This design was run with a modified .lib file in place of the original IHP SG13G2 PDK's. Gate delays, capacitances and power were changed (see the excerpt below), so these are not the results of the original IHP SG13G2. The PDK's .lef, .gds and wire RC files are unchanged.

$ cat src/rtl/shift_pkg.sv
// Shared definitions for the serial shifter family.
//   SHIFT_WIDTH : default datapath width
//   S_*         : FSM state encodings (kept as plain constants so legacy
//                 code that compares raw state values keeps working)
//   DIR_LEFT    : value of the direction flag that selects a left shift
package shift_pkg;

  localparam int SHIFT_WIDTH = 32;

  localparam logic [1:0] S_IDLE  = 2'b00;
  localparam logic [1:0] S_SHIFT = 2'b01;
  localparam logic [1:0] S_DONE  = 2'b10;

  localparam logic DIR_LEFT = 1'b1;

endpackage

$ cat src/rtl/shift_step_1bit.sv
// Combinational single-bit shift step, shared with wider-per-cycle variants.
// Ports:
//   regIn   [WIDTH-1:0] : current shift register value
//   dir                 : DIR_LEFT selects left, otherwise right
//   arith               : sign-fill on right shifts; ignored for left shifts
//   regNext [WIDTH-1:0] : value after one bit of shifting
module shift_step_1bit
  import shift_pkg::*;
#(
  parameter int WIDTH = SHIFT_WIDTH
) (
  input  logic [WIDTH-1:0] regIn,
  input  logic             dir,
  input  logic             arith,
  output logic [WIDTH-1:0] regNext
);

  always_comb begin
    regNext = regIn;
    if (dir == DIR_LEFT) begin
      regNext = {regIn[WIDTH-2:0], 1'b0};
    end else begin
      // Arithmetic fill replicates the sign bit; logical fill is zero.
      regNext = {arith & regIn[WIDTH-1], regIn[WIDTH-1:1]};
    end
  end

endmodule

$ cat src/rtl/shift_32_bit_serial.sv
// Multi-cycle serial shifter: one bit per clock, start/busy/done handshake.
// Supports logical left, logical right and arithmetic right shifts.
// Ports:
//   clk         : rising-edge clock
//   rst         : asynchronous active-low reset
//   start       : request, only sampled while idle
//   in          [WIDTH-1:0] : operand
//   shiftAmt    [31:0]      : unsigned shift amount, >= WIDTH saturates
//   LeftOrRight : 1 = left, 0 = right
//   isArith     : 1 = arithmetic (right shifts only)
//   out         [WIDTH-1:0] : shift register, valid from done onward
//   busy        : high whenever the FSM is not idle
//   done        : single-cycle completion pulse
//
// state   | meaning
// --------+---------------------------------------------------------
// S_IDLE  | waiting for start; out holds the last result
// S_SHIFT | shifting one bit per cycle until the counter expires
// S_DONE  | result complete, done pulses for this one cycle
module shift_32_bit_serial
  import shift_pkg::*;
#(
  parameter int WIDTH = SHIFT_WIDTH,
  parameter int CNT_W = 6
) (
  input  logic             clk,
  input  logic             rst,
  input  logic             start,
  input  logic [WIDTH-1:0] in,
  input  logic [31:0]      shiftAmt,
  input  logic             LeftOrRight,
  input  logic             isArith,
  output logic [WIDTH-1:0] out,
  output logic             busy,
  output logic             done
);

  logic [1:0]       state;
  logic [CNT_W-1:0] cnt;
  logic [CNT_W-1:0] loadCnt;
  logic             dirReg;
  logic             arithReg;
  logic [WIDTH-1:0] stepNext;

  // The full 32-bit amount is compared so large values saturate rather
  // than wrapping through the truncated counter.
  always_comb begin
    loadCnt = shiftAmt[CNT_W-1:0];
    if (shiftAmt >= 32'(WIDTH)) begin
      loadCnt = CNT_W'(WIDTH);
    end
  end

  shift_step_1bit #(
    .WIDTH(WIDTH)
  ) uStep (
    .regIn  (out),
    .dir    (dirReg),
    .arith  (arithReg),
    .regNext(stepNext)
  );

  always_ff @(posedge clk or negedge rst) begin
    if (!rst) begin
      state    <= S_IDLE;
      cnt      <= '0;
      out      <= '0;
      dirReg   <= 1'b0;
      arithReg <= 1'b0;
      busy     <= 1'b0;
      done     <= 1'b0;
    end else begin
      case (state)
        S_IDLE: begin
          done <= 1'b0;
          if (start) begin
            out      <= in;
            dirReg   <= LeftOrRight;
            arithReg <= isArith;
            cnt      <= loadCnt;
            busy     <= 1'b1;
            if (loadCnt != '0) begin
              state <= S_SHIFT;
            end else begin
              state <= S_DONE;
              done  <= 1'b1;
            end
          end
        end
        S_SHIFT: begin
          out <= stepNext;
          cnt <= cnt - CNT_W'(1);
          if (cnt == CNT_W'(1)) begin
            state <= S_DONE;
            done  <= 1'b1;
          end
        end
        S_DONE: begin
          state <= S_IDLE;
          busy  <= 1'b0;
          done  <= 1'b0;
        end
        default: begin
          state <= S_IDLE;
          busy  <= 1'b0;
          done  <= 1'b0;
        end
      endcase
    end
  end

endmodule
$ cat config.mk
export PLATFORM = ihp-sg13g2
export DESIGN_NAME = shift_32_bit_serial
export DESIGN_NICKNAME = d
export VERILOG_FILES = /design/src/rtl/shift_pkg.sv /design/src/rtl/shift_step_1bit.sv /design/src/rtl/shift_32_bit_serial.sv
export SDC_FILE = /design/constraint.sdc
export NUM_CORES = 1
export LEC_CHECK = 0
export ABC_AREA = 1
export BUFFER_PORTS_ARGS = -buffer_cell sg13g2_buf_2
export CORE_UTILIZATION = 30
export CTS_CLUSTER_SIZE = 5
export DETAILED_ROUTE_END_ITERATION = 8
export LIB_FILES = /design/modified/sg13g2_stdcell_typ_1p20V_25C.lib
export PLACE_DENSITY = 0.58
export SLEW_MARGIN = 30
export SYNTH_ARGS = -nofsm -noshare
export SYNTH_HDL_FRONTEND = slang
export SYNTH_SLANG_ARGS = --single-unit
$ cat constraint.sdc
create_clock -name clk -period 0.8 [get_ports clk]
set_clock_uncertainty 0.05 [all_clocks]
set_input_delay 0 -clock clk [delete_from_list [all_inputs] [get_ports clk]]
set_output_delay 0 -clock clk [all_outputs]
set_load 0.01 [all_outputs]
$ cat ihp-sg13g2_excerpts/config.mk
# Excerpt of ihp-sg13g2/config.mk
# The design's config.mk overrides what is set with ?=.
export DONT_USE_CELLS += \
sg13g2_lgcp_1 \
sg13g2_sighold \
sg13g2_slgcp_1 \
sg13g2_dfrbp_2
export MIN_ROUTING_LAYER    ?= Metal2
export MAX_ROUTING_LAYER    ?= Metal5
$ cat ihp-sg13g2_excerpts/tech.lef
# Excerpt of ihp-sg13g2/lef/sg13g2_tech.lef
LAYER Metal2
  TYPE ROUTING ;
  DIRECTION VERTICAL ;
  PITCH 0.48 ;
  WIDTH 0.20 ;
END Metal2
LAYER Metal3
  TYPE ROUTING ;
  DIRECTION HORIZONTAL ;
  PITCH 0.42 ;
  WIDTH 0.20 ;
END Metal3
LAYER Metal4
  TYPE ROUTING ;
  DIRECTION VERTICAL ;
  PITCH 0.48 ;
  WIDTH 0.20 ;
END Metal4
LAYER Metal5
  TYPE ROUTING ;
  DIRECTION HORIZONTAL ;
  PITCH 0.42 ;
  WIDTH 0.20 ;
END Metal5
# Excerpt of ihp-sg13g2/lef/sg13g2_stdcell.lef
SITE CoreSite
  CLASS CORE ;
  SIZE 0.48 BY 3.78 ;
END CoreSite
$ cat ihp-sg13g2_excerpts/setRC.tcl
# Excerpt of ihp-sg13g2/setRC.tcl
# Resistance in kohm and capacitance in pF, per um of wire. Final timing uses extracted values instead.
set_layer_rc -layer Metal2 -resistance 2.53519E-03 -capacitance 1.69121E-04
set_layer_rc -layer Metal3 -resistance 1.54329E-03 -capacitance 1.82832E-04
set_layer_rc -layer Metal4 -resistance 6.31424E-04 -capacitance 1.66454E-04
set_layer_rc -layer Metal5 -resistance 6.84051E-04 -capacitance 8.57431E-05
set_wire_rc -signal -resistance 2.07259E-03 -capacitance 1.73072E-04
set_wire_rc -clock -resistance 2.48603E-03 -capacitance 1.44812E-04
$ cat ihp-sg13g2_excerpts/modified/cells.lib
/* modified .lib (not the original values) */
/* Excerpt of the modified library that the flow read. It holds, for a selection of cell families,
   the type with the most instances after synthesis of run 1. Some cells of the worst setup path
   after layout of run 1 are included. Delay tables are given for some arcs of that path, cut to the
   rows and columns near its slews and loads. Of an arc's conditions, only those that set its delay
   on the path are kept. Further tables are examples, with their first few index points only.
   Everything else is left out. */
/* /design/modified/sg13g2_stdcell_typ_1p20V_25C.lib (modified) */
library (sg13g2_stdcell_typ_1p20V_25C) {
  delay_model : table_lookup;
  capacitive_load_unit (1,pf);
  leakage_power_unit : "1pW";
  time_unit : "1ns";
  voltage_unit : "1V";
  nom_voltage : 1.2;
  power_lut_template (POWER_7x7ds1) {
    variable_1 : input_transition_time;
    variable_2 : total_output_net_capacitance;
  }
  lu_table_template (TIMING_DELAY_7x7ds1) {
    variable_1 : input_net_transition;
    variable_2 : total_output_net_capacitance;
  }
  power_lut_template (passive_POWER_7x1ds1) {
    variable_1 : input_transition_time;
  }
  cell (sg13g2_a21oi_1) {
    area : 9.072;
    cell_leakage_power : 185.453;
    pin (Y) {
      direction : "output";
      function : "!((A1*A2)+B1)";
      max_capacitance : 0.3;
      timing () {
        related_pin : "B1";
        timing_sense : negative_unate;
        timing_type : combinational;
        when : "(A1 * !A2)";
        cell_rise (TIMING_DELAY_7x7ds1) {
          index_1 ("0.0186, 0.0966, 0.174");
          index_2 ("0.001, 0.0234");
          values ( \
            "0.0305337, 0.122739", \
            "0.0493172, 0.147052", \
            "0.0607633, 0.170239" \
          );
        }
      }
      internal_power () {
        related_pin : "B1";
        rise_power (POWER_7x7ds1) {
          index_1 ("0.0186, 0.0966");
          index_2 ("0.001, 0.0234");
          values ( \
            "0.00238116, 0.00285625", \
            "0.00231805, 0.00259201" \
          );
        }
      }
    }
    pin (A1) {
      direction : "input";
      capacitance : 0.00277281;
      rise_capacitance : 0.00274705;
      fall_capacitance : 0.00279857;
    }
    pin (A2) {
      direction : "input";
      capacitance : 0.00280553;
      rise_capacitance : 0.00284815;
      fall_capacitance : 0.00276291;
    }
    pin (B1) {
      direction : "input";
      capacitance : 0.00264803;
      rise_capacitance : 0.0027129;
      fall_capacitance : 0.00258317;
    }
  }
  cell (sg13g2_and2_1) {
    area : 9.072;
    cell_leakage_power : 103.208;
    pin (X) {
      direction : "output";
      function : "(A*B)";
      max_capacitance : 0.3;
      timing () {
        related_pin : "A";
        timing_sense : positive_unate;
        timing_type : combinational;
        cell_rise (TIMING_DELAY_7x7ds1) {
          index_1 ("0.0186, 0.0966");
          index_2 ("0.001, 0.0234");
          values ( \
            "0.0556899, 0.113469", \
            "0.0827292, 0.141326" \
          );
        }
      }
    }
    pin (A) {
      direction : "input";
      capacitance : 0.00188149;
      rise_capacitance : 0.00188283;
      fall_capacitance : 0.00188015;
    }
    pin (B) {
      direction : "input";
      capacitance : 0.00187673;
      rise_capacitance : 0.00191623;
      fall_capacitance : 0.00183723;
    }
  }
  cell (sg13g2_buf_1) {
    area : 7.2576;
    pin (X) {
      direction : "output";
      function : "A";
      max_capacitance : 0.3;
      timing () {
        related_pin : "A";
        timing_sense : positive_unate;
        timing_type : combinational;
        cell_fall (TIMING_DELAY_7x7ds1) {
          index_1 ("0.0186, 0.0966");
          index_2 ("0.0234, 0.039");
          values ( \
            "0.0571822, 0.0756702", \
            "0.0753321, 0.093855" \
          );
        }
      }
    }
    pin (A) {
      direction : "input";
      capacitance : 0.00167491;
      rise_capacitance : 0.00169662;
      fall_capacitance : 0.0016532;
    }
  }
  cell (sg13g2_buf_2) {
    area : 9.072;
    cell_leakage_power : 192.438;
    pin (X) {
      direction : "output";
      function : "A";
      max_capacitance : 0.6;
    }
    pin (A) {
      direction : "input";
      capacitance : 0.00193825;
      rise_capacitance : 0.00197062;
      fall_capacitance : 0.00190588;
    }
  }
  cell (sg13g2_dfrbpq_1) {
    area : 48.9888;
    cell_leakage_power : 638.145;
    pin (Q) {
      direction : "output";
      function : "IQ";
      max_capacitance : 0.3;
      timing () {
        related_pin : "CLK";
        timing_sense : non_unate;
        timing_type : rising_edge;
        cell_rise (TIMING_DELAY_7x7ds1) {
          index_1 ("0.0186, 0.0966");
          index_2 ("0.0234, 0.039");
          values ( \
            "0.13958, 0.166869", \
            "0.163612, 0.190974" \
          );
        }
      }
    }
    pin (CLK) {
      direction : "input";
      capacitance : 0.00202187;
      rise_capacitance : 0.00216763;
      fall_capacitance : 0.00185181;
      internal_power () {
        rise_power (passive_POWER_7x1ds1) {
          index_1 ("0.0186, 0.0966, 0.174");
          values ( \
            "0.00718042, 0.00692933, 0.00694648" \
          );
        }
      }
    }
    pin (D) {
      direction : "input";
      capacitance : 0.00103632;
      rise_capacitance : 0.00102896;
      fall_capacitance : 0.0010437;
    }
    pin (RESET_B) {
      direction : "input";
      capacitance : 0.00371326;
      rise_capacitance : 0.00372051;
      fall_capacitance : 0.00370722;
    }
    ff (IQ,IQN) {
      clear : "RESET_B'";
      clocked_on : "CLK";
      next_state : "D";
    }
  }
  cell (sg13g2_inv_1) {
    area : 5.4432;
    cell_leakage_power : 74.9738;
    pin (Y) {
      direction : "output";
      function : "!(A)";
      max_capacitance : 0.3;
    }
    pin (A) {
      direction : "input";
      capacitance : 0.0026954;
      rise_capacitance : 0.00274405;
      fall_capacitance : 0.00264677;
    }
  }
  cell (sg13g2_inv_4) {
    area : 10.8864;
    pin (Y) {
      direction : "output";
      function : "!(A)";
      max_capacitance : 1.2;
      timing () {
        related_pin : "A";
        timing_sense : negative_unate;
        timing_type : combinational;
        cell_fall (TIMING_DELAY_7x7ds1) {
          index_1 ("0.0186, 0.0966, 0.174");
          index_2 ("0.001, 0.0936");
          values ( \
            "0.00910818, 0.040384", \
            "0.017909, 0.0658991", \
            "0.022363, 0.0849111" \
          );
        }
      }
    }
    pin (A) {
      direction : "input";
      capacitance : 0.0105478;
      rise_capacitance : 0.010737;
      fall_capacitance : 0.0103586;
    }
  }
  cell (sg13g2_mux2_1) {
    area : 18.144;
    cell_leakage_power : 399.069;
    pin (X) {
      direction : "output";
      function : "(!S*A0)+(S*A1)";
      max_capacitance : 0.3;
      timing () {
        related_pin : "A0";
        timing_sense : positive_unate;
        timing_type : combinational;
        cell_rise (TIMING_DELAY_7x7ds1) {
          index_1 ("0.0186, 0.0966, 0.174");
          index_2 ("0.001, 0.0234, 0.039");
          values ( \
            "0.068431, 0.1296, 0.168049", \
            "0.0991918, 0.160649, 0.199182", \
            "0.120124, 0.182355, 0.221012" \
          );
        }
      }
    }
    pin (A0) {
      direction : "input";
      capacitance : 0.00272494;
      rise_capacitance : 0.00276655;
      fall_capacitance : 0.00268332;
    }
    pin (A1) {
      direction : "input";
      capacitance : 0.00282692;
      rise_capacitance : 0.00286836;
      fall_capacitance : 0.00278547;
    }
    pin (S) {
      direction : "input";
      capacitance : 0.0049493;
      rise_capacitance : 0.00499466;
      fall_capacitance : 0.00490395;
    }
  }
  cell (sg13g2_nand2_1) {
    area : 7.2576;
    cell_leakage_power : 86.1203;
    pin (Y) {
      direction : "output";
      function : "!(A*B)";
      max_capacitance : 0.3;
      timing () {
        related_pin : "A";
        timing_sense : negative_unate;
        timing_type : combinational;
        cell_rise (TIMING_DELAY_7x7ds1) {
          index_1 ("0.0186, 0.0966, 0.174");
          index_2 ("0.001, 0.0234");
          values ( \
            "0.0211277, 0.0807801", \
            "0.0406462, 0.120447", \
            "0.0503867, 0.151876" \
          );
        }
      }
    }
    pin (A) {
      direction : "input";
      capacitance : 0.00268391;
      rise_capacitance : 0.00272271;
      fall_capacitance : 0.00264512;
    }
    pin (B) {
      direction : "input";
      capacitance : 0.00276965;
      rise_capacitance : 0.00287931;
      fall_capacitance : 0.00265999;
    }
  }
  cell (sg13g2_nor2_1) {
    area : 7.2576;
    cell_leakage_power : 121.068;
    pin (Y) {
      direction : "output";
      function : "!(A+B)";
      max_capacitance : 0.3;
      internal_power () {
        related_pin : "B";
        rise_power (POWER_7x7ds1) {
          index_1 ("0.0186, 0.0966, 0.174");
          index_2 ("0.001, 0.0234, 0.039");
          values ( \
            "0.0023832, 0.00282896, 0.00283163", \
            "0.0022942, 0.00255872, 0.00259661", \
            "0.00245861, 0.00253512, 0.00255543" \
          );
        }
      }
    }
    pin (A) {
      direction : "input";
      capacitance : 0.00200685;
      rise_capacitance : 0.00198804;
      fall_capacitance : 0.00202566;
    }
    pin (B) {
      direction : "input";
      capacitance : 0.00192658;
      rise_capacitance : 0.00197523;
      fall_capacitance : 0.00187792;
    }
  }
  cell (sg13g2_nor2_2) {
    area : 10.8864;
    pin (Y) {
      direction : "output";
      function : "!(A+B)";
      max_capacitance : 0.3;
      timing () {
        related_pin : "B";
        timing_sense : negative_unate;
        timing_type : combinational;
        cell_rise (TIMING_DELAY_7x7ds1) {
          index_1 ("0.0186, 0.0966, 0.174");
          index_2 ("0.0234, 0.039, 0.0648");
          values ( \
            "0.0734947, 0.107281, 0.162623", \
            "0.0985991, 0.133144, 0.188874", \
            "0.119594, 0.157194, 0.214459" \
          );
        }
      }
    }
    pin (A) {
      direction : "input";
      capacitance : 0.00383019;
      rise_capacitance : 0.00380002;
      fall_capacitance : 0.00386037;
    }
    pin (B) {
      direction : "input";
      capacitance : 0.00369885;
      rise_capacitance : 0.00379574;
      fall_capacitance : 0.00360196;
    }
  }
  cell (sg13g2_o21ai_1) {
    area : 9.072;
    cell_leakage_power : 151.968;
    pin (Y) {
      direction : "output";
      function : "!((A1+A2)*B1)";
      max_capacitance : 0.3;
      timing () {
        related_pin : "A1";
        timing_sense : negative_unate;
        timing_type : combinational;
        cell_rise (TIMING_DELAY_7x7ds1) {
          index_1 ("0.0186, 0.0966, 0.174");
          index_2 ("0.001, 0.0234");
          values ( \
            "0.0634994, 0.212446", \
            "0.0905809, 0.24323", \
            "0.10819, 0.269577" \
          );
        }
      }
    }
    pin (A1) {
      direction : "input";
      capacitance : 0.00323669;
      rise_capacitance : 0.00332561;
      fall_capacitance : 0.00314776;
    }
    pin (A2) {
      direction : "input";
      capacitance : 0.00320698;
      rise_capacitance : 0.00338644;
      fall_capacitance : 0.00302751;
    }
    pin (B1) {
      direction : "input";
      capacitance : 0.00308124;
      rise_capacitance : 0.00316764;
      fall_capacitance : 0.00299485;
    }
  }
  cell (sg13g2_or3_1) {
    area : 12.7008;
    cell_leakage_power : 191.419;
    pin (X) {
      direction : "output";
      function : "(A+B+C)";
      max_capacitance : 0.3;
      timing () {
        related_pin : "A";
        timing_sense : positive_unate;
        timing_type : combinational;
        cell_rise (TIMING_DELAY_7x7ds1) {
          index_1 ("0.0186, 0.0966, 0.174");
          index_2 ("0.001, 0.0234, 0.039");
          values ( \
            "0.0342149, 0.0700644, 0.0932307", \
            "0.0558843, 0.0919428, 0.115088", \
            "0.0706167, 0.107254, 0.130379" \
          );
        }
      }
    }
    pin (A) {
      direction : "input";
      capacitance : 0.00199756;
      rise_capacitance : 0.0020057;
      fall_capacitance : 0.00198942;
    }
    pin (B) {
      direction : "input";
      capacitance : 0.00194628;
      rise_capacitance : 0.00197457;
      fall_capacitance : 0.00191798;
    }
    pin (C) {
      direction : "input";
      capacitance : 0.00185037;
      rise_capacitance : 0.00192453;
      fall_capacitance : 0.00177622;
    }
  }
  cell (sg13g2_xnor2_1) {
    area : 14.5152;
    cell_leakage_power : 202.558;
    pin (Y) {
      direction : "output";
      function : "!(A^B)";
      max_capacitance : 0.3;
      timing () {
        related_pin : "A";
        timing_sense : non_unate;
        timing_type : combinational;
        cell_rise (TIMING_DELAY_7x7ds1) {
          index_1 ("0.0186, 0.0966, 0.174");
          index_2 ("0.001, 0.0234, 0.039");
          values ( \
            "0.0527642, 0.180823, 0.268057", \
            "0.0794797, 0.212026, 0.299613", \
            "0.0960758, 0.238976, 0.32732" \
          );
        }
      }
    }
    pin (A) {
      direction : "input";
      capacitance : 0.00562179;
      rise_capacitance : 0.00565498;
      fall_capacitance : 0.0055886;
    }
    pin (B) {
      direction : "input";
      capacitance : 0.00508831;
      rise_capacitance : 0.00510961;
      fall_capacitance : 0.00506701;
    }
  }
}
The following results are with the modified .lib, not the original.
Word level (Yosys, flattened, before mapping)
Index checks and enable logic that the tools add are counted.

storage, ports and cells
  output and inout port bits = 34
  word-level logic and storage cells = 38
  latch bits = 0
  memory bits (read-only) = 0
  flip-flop bits (word level) = 44
  bits of input ports = 69
  memories = 0
  RAM bits = 0

operators by class
  order comparisons = 1
  div/mod/pow operators = 0
  bitwise operators = 2
  $add $sub $neg = 1
  equality and inequality tests = 4
  $mul = 0
  reduce and logical (&&, ||, !) cells = 7
  mux-type cells = 16
  shift-type cells = 0

operators by type and width
  operator                                                                              number
  32-bit 2-to-1 mux                                                                     2
  32-bit case mux with 2 select lines                                                   1
  32-bit by 6-bit greater-or-equal comparator with 1-bit output, second input constant  1
  6-bit 2-to-1 mux                                                                      2
  6-bit case mux with 2 select lines                                                    1
  2-bit AND reduction                                                                   4
  6-bit by 1-bit == test with 1-bit output, second input constant                       1
  2-bit 2-to-1 mux                                                                      3
  6-bit nonzero test                                                                    1
  6-bit by 1-bit subtractor with 6-bit output, second input constant                    1
  1-bit 2-to-1 mux                                                                      4
  2-bit != test, second input constant                                                  2
  1-bit case mux with 2 select lines                                                    2
  2-bit case mux with 2 select lines                                                    1
  2-bit by 1-bit == test with 1-bit output, second input constant                       1
  2-bit logical NOT                                                                     1
  2-bit nonzero test                                                                    1
  1-bit bitwise AND                                                                     1
  1-bit NOT                                                                             1

Logic depth before layout (Yosys ltp)
Gate-level depths: netlist of run 1.

  word-level depth = 6
  gate-level depth with buffers = 10
  gate-level depth less buffers = 10

Modules after synthesis
From an unflattened synthesis of run 1, not the netlist that was laid out.

second synthesis, totals
  cell total of the unflattened synthesis = 375
  area total of the unflattened synthesis = 5100.9 µm²

modules (own cells, without submodules)
  module               times used  cells each  area each (µm²)  sequential area each (µm²)
  shift_32_bit_serial  1           285         4175.5           2155.5
  shift_step_1bit      1           90          925.3            0.0

Worst setup path before layout of run 1
OpenSTA, ideal clock, no wires.

  path kind = register to register
  from = register state[0]
  to = register out[8]
  arrival time = 0.461 ns
  period minus slack after synthesis = 0.586 ns
  path slack = 0.214 ns
  required time = 0.676 ns
  cell stages (with the launch flop) = 8
  setup time = 0.074 ns
  path buffers = 2
  cell sequence = dfrbpq_1 inv_4 nor2_2 inv_1 buf_4 buf_4 a221oi_1 a21oi_1

between the ends
  longest elaborated chain between the ends = 3
  elaborated cells between the ends (all ways) = 6
  classes of those cells = eq/ne: 2; mux: 1; reduce/logical: 3

RTL lines
  element                                                                               RTL line                   source
  start, declared                                                                       shift_32_bit_serial.sv:38  logic [1:0] state;
  start signal, assigned                                                                shift_32_bit_serial.sv:65  state <= S_IDLE;
  start signal, assigned                                                                shift_32_bit_serial.sv:83  state <= S_SHIFT;
  start signal, assigned                                                                shift_32_bit_serial.sv:85  state <= S_DONE;
  2-bit by 1-bit == test with 1-bit output / 2-bit logical NOT (equally long branches)  shift_32_bit_serial.sv:73  case (state)
  2-bit nonzero test (no line) / 2-bit != test (equally long branches)                  --
  2-bit AND reduction (no line)                                                         --
  end signal, assigned                                                                  shift_32_bit_serial.sv:77  out <= in;
  end signal, assigned                                                                  shift_32_bit_serial.sv:91  out <= stepNext;
  end, declared                                                                         shift_32_bit_serial.sv:33  output logic [WIDTH-1:0] out,

Parallel ways exist; a longest one is shown, timed or not.
A chain may end at the register's enable or synchronous reset.

Worst setup path in the final report of run 1
  from = register state[0]
  to = register out[20]

The elaborated chain is that of the path after synthesis.

Use of the excerpt's cells after synthesis of run 1
instances and area
  cell type         number  area (µm²)
  a21oi_1           84      762.0
  inv_1             46      250.4
  dfrbpq_1          44      2155.5
  nor2_1            35      254.0
  nand2_1           28      203.2
  nor2_2            12      130.6
  o21ai_1           11      99.8
  buf_2             7       63.5
  buf_1             7       50.8
  or3_1             2       25.4
  mux2_1            1       18.1
  xnor2_1           1       14.5
  inv_4             1       10.9
  and2_1            1       9.1
  other types (12)  55      678.3
  all cells         335     4726.2

Slew, load and delay along the final worst setup path of run 1
Loads are pin plus wire capacitance. Wire resistance can move a delay away from a plain table lookup.

start of the path
  path kind = register to register
  launch clock arrival = 0.1065 ns

arcs
  cell type  pins      transitions   input wire delay (ns)  input transition (ns)  load (pF)  arc delay (ns)  arrival at the output (ns)
  dfrbpq_1   CLK to Q  rise to rise  0.0000                 0.0204                 0.0327     0.1561          0.2625
  inv_4      A to Y    rise to fall  0.0007                 0.0870                 0.0342     0.0328          0.2960
  nor2_2     B to Y    fall to rise  0.0003                 0.0245                 0.0267     0.0825          0.3788
  nor2_2     A to Y    rise to fall  0.0002                 0.0916                 0.0240     0.0665          0.4455
  buf_1      A to X    fall to fall  0.0001                 0.0443                 0.0303     0.0709          0.5165
  buf_1      A to X    fall to fall  0.0002                 0.0528                 0.0332     0.0762          0.5929
  a21oi_1    B1 to Y   fall to rise  0.0008                 0.0576                 0.0052     0.0577          0.6513
  a22oi_1    B1 to Y   rise to fall  0.0000                 0.0506                 0.0060     0.0494          0.7007

at the end point
  arrival time = 0.7008 ns
  required time = 0.7799 ns
  path slack = 0.0791 ns

The following results are with the modified .lib, not the original.
==> impl_metrics.py, run 1 <==
metrics = {
    "run_status": {
        "status": "complete, no violations",
    },
    "global_routing": {
        "grt_overflow": 0,
        "grt_max_degree": 9,
        "grt_pass1_wl_microns": 19400,
        "grt_pass1_vias": 3006,
        "track_usage_pct": 6.58,
        "grt_antenna_before_repair": 0,
    },
    "clock_network": {
        "cts.sinks": 44,
        "clock_path_buffers": 2,
        "numCtsBuffers": 9,
        "insertion_delay_ns": 0.11,
        "h-tree-depth": 3,
        "cts_setup_buffers": 0,
        "clkTransAtPathRegs_ns": 0.02,
        "tritoncts": "done",
        "clock_tree.root_cell": "buf_4",
    },
    "pwr": {
        "power.leakage_nw": 632,
        "p_per_area_mw_per_mm2": 1310,
        "power.total_mw": 8.56,
        "ir_drop_mv": 34.6,
    },
    "final_layout": {
        "seq_area_sq_mm": 0.00216,
        "fin_area_sq_mm": 0.00654,
        "final_nets": 577,
        "final_util_pct": 43.3,
        "multi_input_area_sq_mm": 0.00207,
        "nFillCells": 971,
        "layout-drive-gt1-share_pct": 27.1,
        "antenna_cells": 0,
        "area_delta_synth_final_pct": 38.3,
        "layout.cells.non_filler": 510,
    },
    "synth": {
        "synth.most_common_cell": "a21oi_1",
        "synth_common_cells": "a21oi_1, inv_1, dfrbpq_1",
        "synth_area_leaders": "dfrbpq_1, a21oi_1, nor2_1, inv_1, a221oi_1",
        "synth_warnings": 1,
        "yosys_most_used_dff": "dfrbpq_1",
        "synth_cells": 335,
        "synth_largest_area_cell": "dfrbpq_1",
        "netlist_area_sq_mm": 0.00473,
        "syn_area_per_cell_sq_um": 14.1,
        "synth.net_count": 404,
        "yosysTopAreaCellShare_pct": 45.6,
        "synthDistinctLibCells": 26,
        "ys_seq_area_share_pct": 45.6,
        "synth-seq-cells": 44,
    },
    "die": {
        "die_x_microns": 161,
        "n_tap_cell": 0,
        "die_h_microns": 161,
        "ios": 103,
        "core.rowCount": 32,
        "dieArea_sq_mm": 0.0258,
        "start_util_pct": 31.3,
        "core_sq_mm": 0.0151,
    },
    "sta": {
        "min_period_over_period_pct": 90.1,
        "finalHoldViolCount": 0,
        "fin_tns_setup_ns": 0,
        "fin_crit_ns": 0.721,
        "rsz0062_at_grt": "false",
        "worstMarginPinSlew_ns": 0.159,
        "relSlewSlack_pct": 93.7,
        "fin_hold_ws_ns": 0.0278,
        "setup_slack_ns": 0.0791,
        "slew_violations": 0,
        "drv_fanout": 0,
        "timing.fmax_mhz": 1390,
        "finalSetupViolCount": 0,
    },
    "critical_path": {
        "worstPathArrival_ns": 0.70,
        "worstSetupPathType": "reg -> reg",
        "crit_required_ns": 0.78,
        "cp-start-kind": "register",
        "cp_max_fo": 8,
        "end_kind": "register",
    },
    "routing": {
        "vias_per_cell": 5.61,
        "drtAntennaViolNets": 0,
        "num_vias": 2861,
        "drcViolationCount": 0,
        "wl_per_cell_microns": 24.3,
        "wirelength_microns": 12400,
        "dr.pass1.iters": 4,
        "drtIter0Drc": 166,
    },
    "place": {
        "place_area_sq_mm": 0.00573,
        "dpl.hpwl_microns": 9880,
        "dp.cells": 458,
        "routabilityCongestion": 0.591,
        "io_buffers": 102,
        "place_ws_ns": 0.0445,
    },
    "run": {
        "maxCapViolations": 0,
    },
    "worst_hold_path": {
        "hp-class": "in -> reg",
    },
}
==> registers in the layout (all words and copies together), names as in the netlist <==
| signal | count |
|---|---|
| dirReg | 1 |
| arithReg | 1 |
| busy | 1 |
| out | 32 |
| cnt | 6 |
| state | 2 |
| done | 1 |
==> final cells by class <==
class | instances | area share (%)
clock buffers | 13 | 2.55
inverters | 48 | 4.14
multi-input cells | 222 | 31.7
flip-flops and latches | 44 | 33.0
repair buffers | 183 | 28.6
==> layout by cell type, fill, tap and decap left out <==
| master | instances |
|---|---|
| mux2_1 | 1 |
| inv_1 | 45 |
| nor2b_1 | 5 |
| nand2_1 | 28 |
| nor3_1 | 7 |
| nor2b_2 | 1 |
| dlygate4sd3_1 | 39 |
| nand2b_1 | 5 |
| nor2_2 | 13 |
| or3_1 | 2 |
| inv_4 | 1 |
| nor2_1 | 34 |
| o21ai_1 | 11 |
| a22oi_1 | 7 |
| nand2_2 | 1 |
| xnor2_1 | 1 |
| and2_1 | 1 |
| buf_4 | 9 |
| a221oi_1 | 17 |
| or2_1 | 2 |
| nor3_2 | 2 |
| a21oi_1 | 84 |
| buf_2 | 109 |
| buf_1 | 39 |
| dfrbpq_1 | 44 |
| inv_2 | 2 |
==> where the power goes <==
part | internal, mW | switching, mW | total, mW
combinational | 1.80 | 2.51 | 4.31
clock | 0.388 | 0.442 | 0.831
sequential | 2.95 | 0.465 | 3.42
total | 5.14 | 3.42 | 8.56
==> critical path, cell delays in order (launching register included) <==
cell and delay (ns):
dfrbpq_1 0.16, inv_4 0.03, nor2_2 0.08, nor2_2 0.07
buf_1 0.07, buf_1 0.08, a21oi_1 0.06, a22oi_1 0.05
==> cells by family (layout without fill, tap and decap cells) <==
family | after synthesis | count (layout) | share of synthesized area (%)
compound gates | 119 | 119 | 25.1
xor+xnor | 1 | 1 | 0.307
buf+inv | 69 | 244 | 10.6
flops | 44 | 44 | 45.6
mux | 1 | 1 | 0.384
simple gates | 101 | 101 | 18.0
==> path summary, 6_finish.rpt <==
| path | from | endpoint | slack [ns] | cells past startpoint |
|---|---|---|---|---|
| worst min-delay path | in[31] | out[31] | 0.03 | 5 |
| max in group asynchronous | rst | out[19] | 0.31 | 5 |
| worst max register to register | state[0] | out[20] | 0.08 | 7 |
| worst max-delay path | state[0] | out[20] | 0.08 | 7 |
| worst min register to register | out[25] | out[25] | 0.14 | 2 |
| min in group asynchronous | rst | out[3] | 0.14 | 2 |
==> per-layer routing <==
metal / wire length [microns] / GRT usage [%] / up-vias
Metal1: - / - / 1510
Metal2: 6290 / 16.2 / 1305
Metal3: 5870 / 10.7 / 46
Metal4: 233 / 0.105 / 0
Metal5: 0 / 0 / -
==> what timing repair did <==
| action | in CTS | in global routing |
|---|---|---|
| resized for setup | 0 | 2 |
| endpoints found under the setup margin | 0 | 5 |
| hold buffers | 39 | 0 |
| endpoints found under the hold margin | 41 | 0 |
Note: power is estimated with default switching activity, not from simulation.
==> inputs of run 2 (changes only) <==
--- a/config.mk
+++ b/config.mk
@@ -6,12 +6,12 @@
 export NUM_CORES = 1
 export LEC_CHECK = 0
 export ABC_AREA = 1
-export BUFFER_PORTS_ARGS = -buffer_cell sg13g2_buf_2
 export CORE_UTILIZATION = 30
 export CTS_CLUSTER_SIZE = 5
 export DETAILED_ROUTE_END_ITERATION = 8
+export DONT_BUFFER_PORTS = 1
 export LIB_FILES = /design/modified/sg13g2_stdcell_typ_1p20V_25C.lib
-export PLACE_DENSITY = 0.58
+export PLACE_DENSITY = 0.5
 export SLEW_MARGIN = 30
 export SYNTH_ARGS = -nofsm -noshare
 export SYNTH_HDL_FRONTEND = slang
The following results are with the modified .lib, not the original.
==> impl_metrics.py, run 2 (same netlist as run 1, synthesis figures left out) <==
metrics = {
    "run_status": {
        "status": "complete, no violations",
    },
    "sta": {
        "min_period_over_period_pct": 87.7,
        "drv_fanout": 0,
        "rsz0062_at_grt": "false",
        "setup_slack_ns": 0.0984,
        "worstMarginPinSlew_ns": 0.155,
        "finalSetupViolCount": 0,
        "fin_tns_setup_ns": 0,
        "finalHoldViolCount": 0,
        "slew_violations": 0,
        "timing.fmax_mhz": 1430,
        "fin_crit_ns": 0.702,
        "relSlewSlack_pct": 93.8,
    },
    "critical_path": {
        "r2r_slack_ns": 0.1,
        "cp-start-kind": "register",
        "cp-startpoint": "state[0]",
        "cp_top_family": "buffers and inverters",
        "worstSetupPathType": "reg -> reg",
        "endpoint": "out[0]",
        "path_common_cell": "buf_1",
        "rr_startpoint": "state[0]",
        "path_cells": "inv_4 > nor2_2 > nor2_1 > buf_1 > buf_2 > buf_1 > a22oi_1 > o21ai_1",
        "end_kind": "register",
        "cp_max_fo": 7,
        "r2r-end": "out[0]",
        "worstPathArrival_ns": 0.68,
        "slowest_delay_ns": 0.15,
        "crit_buf_inv": 4,
        "crit_cells": 8,
        "crit_required_ns": 0.78,
        "r2r_cells": 8,
        "crit_slowest_cell": "dfrbpq_1",
    },
    "routing": {
        "wirelength_microns": 11500,
        "wl_per_cell_microns": 28.4,
        "vias_per_cell": 6.11,
        "drtIter0Drc": 133,
        "dr.pass1.iters": 5,
        "drcViolationCount": 0,
        "num_vias": 2479,
        "drtAntennaViolNets": 0,
    },
    "die": {
        "n_tap_cell": 0,
        "die_h_microns": 161,
        "die_x_microns": 161,
        "dieArea_sq_mm": 0.0258,
        "start_util_pct": 31.3,
        "core.rowCount": 32,
        "core_sq_mm": 0.0151,
        "ios": 103,
    },
    "clock_network": {
        "post_cts_resized": 0,
        "hold_buffers": 40,
        "clkTransAtPathRegs_ns": 0.02,
        "clock_path_buffers": 2,
        "insertion_delay_ns": 0.11,
        "tritoncts": "done",
        "h-tree-depth": 3,
        "numCtsBuffers": 9,
        "clock_tree.root_cell": "buf_4",
        "cts.sinks": 44,
        "cts_setup_buffers": 0,
    },
    "pwr": {
        "power.leakage_nw": 686,
        "ir_drop_mv": 22.1,
        "p_per_area_mw_per_mm2": 1440,
    },
    "final_layout": {
        "final_cell_mix": "a21oi_1, inv_1, dfrbpq_1",
        "largest_reg_flops": 32,
        "layout-drive-gt1-share_pct": 8.62,
        "area_delta_synth_final_pct": 18.5,
        "top_regs": "out: 32 flops, cnt: 6 flops, state: 2 flops",
        "final_common_cell": "a21oi_1",
        "nFillCells": 1000,
        "antenna_cells": 0,
        "top_register": "out",
        "final_nets": 473,
        "seq_area_sq_mm": 0.00216,
        "final_util_pct": 37.1,
        "multi_input_area_sq_mm": 0.00207,
    },
    "global_routing": {
        "grt_antenna_before_repair": 0,
        "busiest_layer": "Metal2",
        "metal3_usage_pct": 10.4,
        "grt_pass1_wl_microns": 17400,
        "use_metal4_pct": 0,
        "grt_overflow": 0,
        "metal2_usage_pct": 14.0,
        "track_usage_pct": 5.99,
        "grt_pass1_vias": 2596,
        "grt_max_degree": 45,
    },
    "place": {
        "routabilityCongestion": 0.561,
        "io_buffers": 0,
        "dpl.hpwl_microns": 8930,
        "place_ws_ns": 0.103,
    },
    "run": {
        "maxCapViolations": 0,
    },
    "worst_hold_path": {
        "hp-class": "in -> reg",
        "hold_depth": 4,
    },
}
==> run 2: cell types whose count changed in the layout (fill, tap and decap cells not counted) <==
cell | before | now
dlygate4sd3_1 | 39 | 40
buf_1 | 39 | 35
inv_2 | 2 | 1
buf_2 | 109 | 8
nor2_2 | 13 | 12
inv_1 | 45 | 46
nor2_1 | 34 | 35
==> run 2: per-stage QoR <==
step	instance area, sq um	hold WS, ns	power [mW]	std cells
3_5_place_dp	4730	0.0299	7.12	346
3_3_place_gp	4730	0.0299	7.09	346
5_1_grt	5600	0.00743	8.89	406
2_1_floorplan	4730	0.0111	6.20	335
6_report	5600	0.00313	8.05	406
4_1_cts	5550	0.00518	8.14	399
==> run 2: power by group <==
part	switching, mW	internal (mW)	total, mW
logic	2.08	1.42	3.50
registers	0.762	2.96	3.72
clock network	0.445	0.388	0.833
==> run 2: layout make-up <==
cell class | instances | share of cell area (%)
sequential | 44 | 38.5
multi-input combinational | 222 | 36.9
timing repair buffer | 79 | 16.8
inverter | 48 | 4.79
clock buffer | 13 | 2.98
==> run 2: worst min-delay path by stage <==
| stage | startpoint | end | slack (ns) |
|---|---|---|---|
| after floorplan | rst | arithReg | 0.01 |
| after global placement | LeftOrRight | dirReg | 0.03 |
| after detailed placement | LeftOrRight | dirReg | 0.03 |
| after CTS | in[31] | out[31] | 0.005 |
| after global routing | in[31] | out[31] | 0.007 |
| final | in[31] | out[31] | 0.003 |
==> run 2: metal layers <==
layer	wire (microns)	up-vias	part of all wire [%]
Metal5	0	-	0
Metal2	5550	1149	48
Metal4	95	0	0.82
Metal1	-	1305	-
Metal3	5890	25	51
==> run 2: worst reg2reg max path, stage delays in order, from the launching register on <==
cell and delay, ns:
dfrbpq_1 0.15, inv_4 0.03, nor2_2 0.03, nor2_1 0.08, buf_1 0.07, buf_2 0.06, buf_1 0.07, a22oi_1 0.05
o21ai_1 0.04
==> inputs of run 3 (changes only) <==
--- a/config.mk
+++ b/config.mk
@@ -7,6 +7,7 @@
 export LEC_CHECK = 0
 export ABC_AREA = 1
 export CORE_UTILIZATION = 30
+export CTS_BUF_LIST = sg13g2_buf_8
 export CTS_CLUSTER_SIZE = 5
 export DETAILED_ROUTE_END_ITERATION = 8
 export DONT_BUFFER_PORTS = 1
The following results are with the modified .lib, not the original.
==> impl_metrics.py, run 3 (same netlist as run 1, synthesis figures left out) <==
metrics = {
    "pwr": {
        "ir_drop_mv": 21.6,
        "p_per_area_mw_per_mm2": 1480,
        "power.total_mw": 8.35,
        "power.leakage_nw": 688,
    },
    "place": {
        "io_buffers": 0,
        "place_area_sq_mm": 0.00473,
        "routabilityCongestion": 0.561,
        "dpl.hpwl_microns": 8930,
    },
    "clock_network": {
        "h-tree-depth": 3,
        "clock_path_buffers": 2,
        "clkTransAtPathRegs_ns": 0.01,
        "clock_tree.root_cell": "buf_8",
        "cts.sinks": 44,
        "hold_buffers": 38,
        "cts_setup_buffers": 0,
        "post_cts_resized": 0,
        "insertion_delay_ns": 0.08,
        "numCtsBuffers": 9,
        "tritoncts": "done",
    },
    "final_layout": {
        "largest_reg_flops": 32,
        "top_register": "out",
        "top_regs": "out: 32 flops, cnt: 6 flops, state: 2 flops",
        "final_cell_mix": "a21oi_1, inv_1, dfrbpq_1",
        "layout-drive-gt1-share_pct": 7.67,
        "final_common_cell": "a21oi_1",
        "fin_area_sq_mm": 0.00564,
        "final_nets": 471,
        "antenna_cells": 0,
        "area_delta_synth_final_pct": 19.3,
    },
    "sta": {
        "timing.fmax_mhz": 1410,
        "drv_fanout": 0,
        "rsz0062_at_grt": "false",
        "worstMarginPinSlew_ns": 0.161,
        "finalSetupViolCount": 0,
        "fin_crit_ns": 0.709,
        "slew_violations": 0,
        "finalHoldViolCount": 0,
        "fin_tns_setup_ns": 0,
        "min_period_over_period_pct": 88.6,
        "relSlewSlack_pct": 93.6,
    },
    "critical_path": {
        "end_kind": "register",
        "crit_required_ns": 0.75,
        "path_cells": "inv_4 > nor2_2 > nor2_1 > buf_1 > buf_2 > buf_1 > a22oi_1 > o21ai_1",
        "slowest_delay_ns": 0.15,
        "path_common_cell": "buf_1",
        "cp-start-kind": "register",
        "cp_max_fo": 7,
        "crit_slowest_cell": "dfrbpq_1",
        "cp_top_family": "buffers and inverters",
        "crit_buf_inv": 4,
        "worstSetupPathType": "reg -> reg",
        "worstPathArrival_ns": 0.66,
    },
    "routing": {
        "wl_per_cell_microns": 28.5,
        "drcViolationCount": 0,
        "dr.pass1.iters": 4,
        "wl_metal2_microns": 5500,
        "drtAntennaViolNets": 0,
        "drtIter0Drc": 131,
        "wl_metal4_microns": 136,
        "num_vias": 2468,
        "route.metal3.wl_microns": 5870,
        "vias_per_cell": 6.11,
        "wirelength_microns": 11500,
    },
    "worst_hold_path": {
        "hp-class": "in -> reg",
    },
    "die": {
        "dieArea_sq_mm": 0.0258,
        "start_util_pct": 31.3,
        "core.rowCount": 32,
        "die_x_microns": 161,
        "n_tap_cell": 0,
        "die_h_microns": 161,
        "ios": 103,
        "core_sq_mm": 0.0151,
    },
    "global_routing": {
        "grt_antenna_before_repair": 0,
        "track_usage_pct": 6.00,
        "grt_overflow": 0,
        "grt_max_degree": 45,
        "grt_pass1_wl_microns": 17400,
        "grt_pass1_vias": 2603,
    },
    "run_status": {
        "status": "complete, no violations",
    },
    "run": {
        "maxCapViolations": 0,
    },
}
[run 3: final timing paths]
kind,cells after the start,slack [ns],startpoint,endpoint
setup / recovery,8,0.09,state[0],out[0]
hold / removal,4,0.004,in[30],out[30]
setup reg to reg,8,0.09,state[0],out[0]
hold reg to reg,2,0.15,out[25],out[25]
max in group asynchronous,3,0.35,rst,out[27]
min in group asynchronous,2,0.22,rst,out[19]
[run 3: through the flow]
stage               cells  utilization, %  setup slack (ns)  hold WS, ns
finish                404            37.3            0.0911      0.00373
global route          404            37.3            0.0314       0.0156
CTS                   397            37.0            0.0529     0.000500
detailed placement    346            31.3             0.103       0.0299
global placement      346            31.3             0.121       0.0299
floorplan             335               -             0.214       0.0111
[run 3: worst min-delay path, stage by stage]
cell     delay, ns
a21oi_1       0.05
a21oi_1       0.02
a21oi_1       0.03
inv_1         0.01
[run 3: area by class of cell]
| cell class | count | area (sq um) |
|---|---|---|
| inverter | 48 | 269 |
| clock buffer | 9 | 212 |
| sequential | 44 | 2160 |
| fill | 988 | 9460 |
| clock inverter | 4 | 21.8 |
| timing repair buffer | 77 | 911 |
| multi-input combinational | 222 | 2070 |
[run 3: power by group]
group | total, mW | internal [mW] | switching (mW)
Clock | 1.16 | 0.648 | 0.508
Combinational | 3.48 | 1.41 | 2.06
Sequential | 3.71 | 2.96 | 0.752
[run 3: layer usage]
metal	part of all wire [%]	vias up	GRT usage, %
Metal5	0.035	-	0
Metal4	1.2	2	0
Metal3	51	40	10.5
Metal2	48	1123	13.9
Metal1	-	1303	-
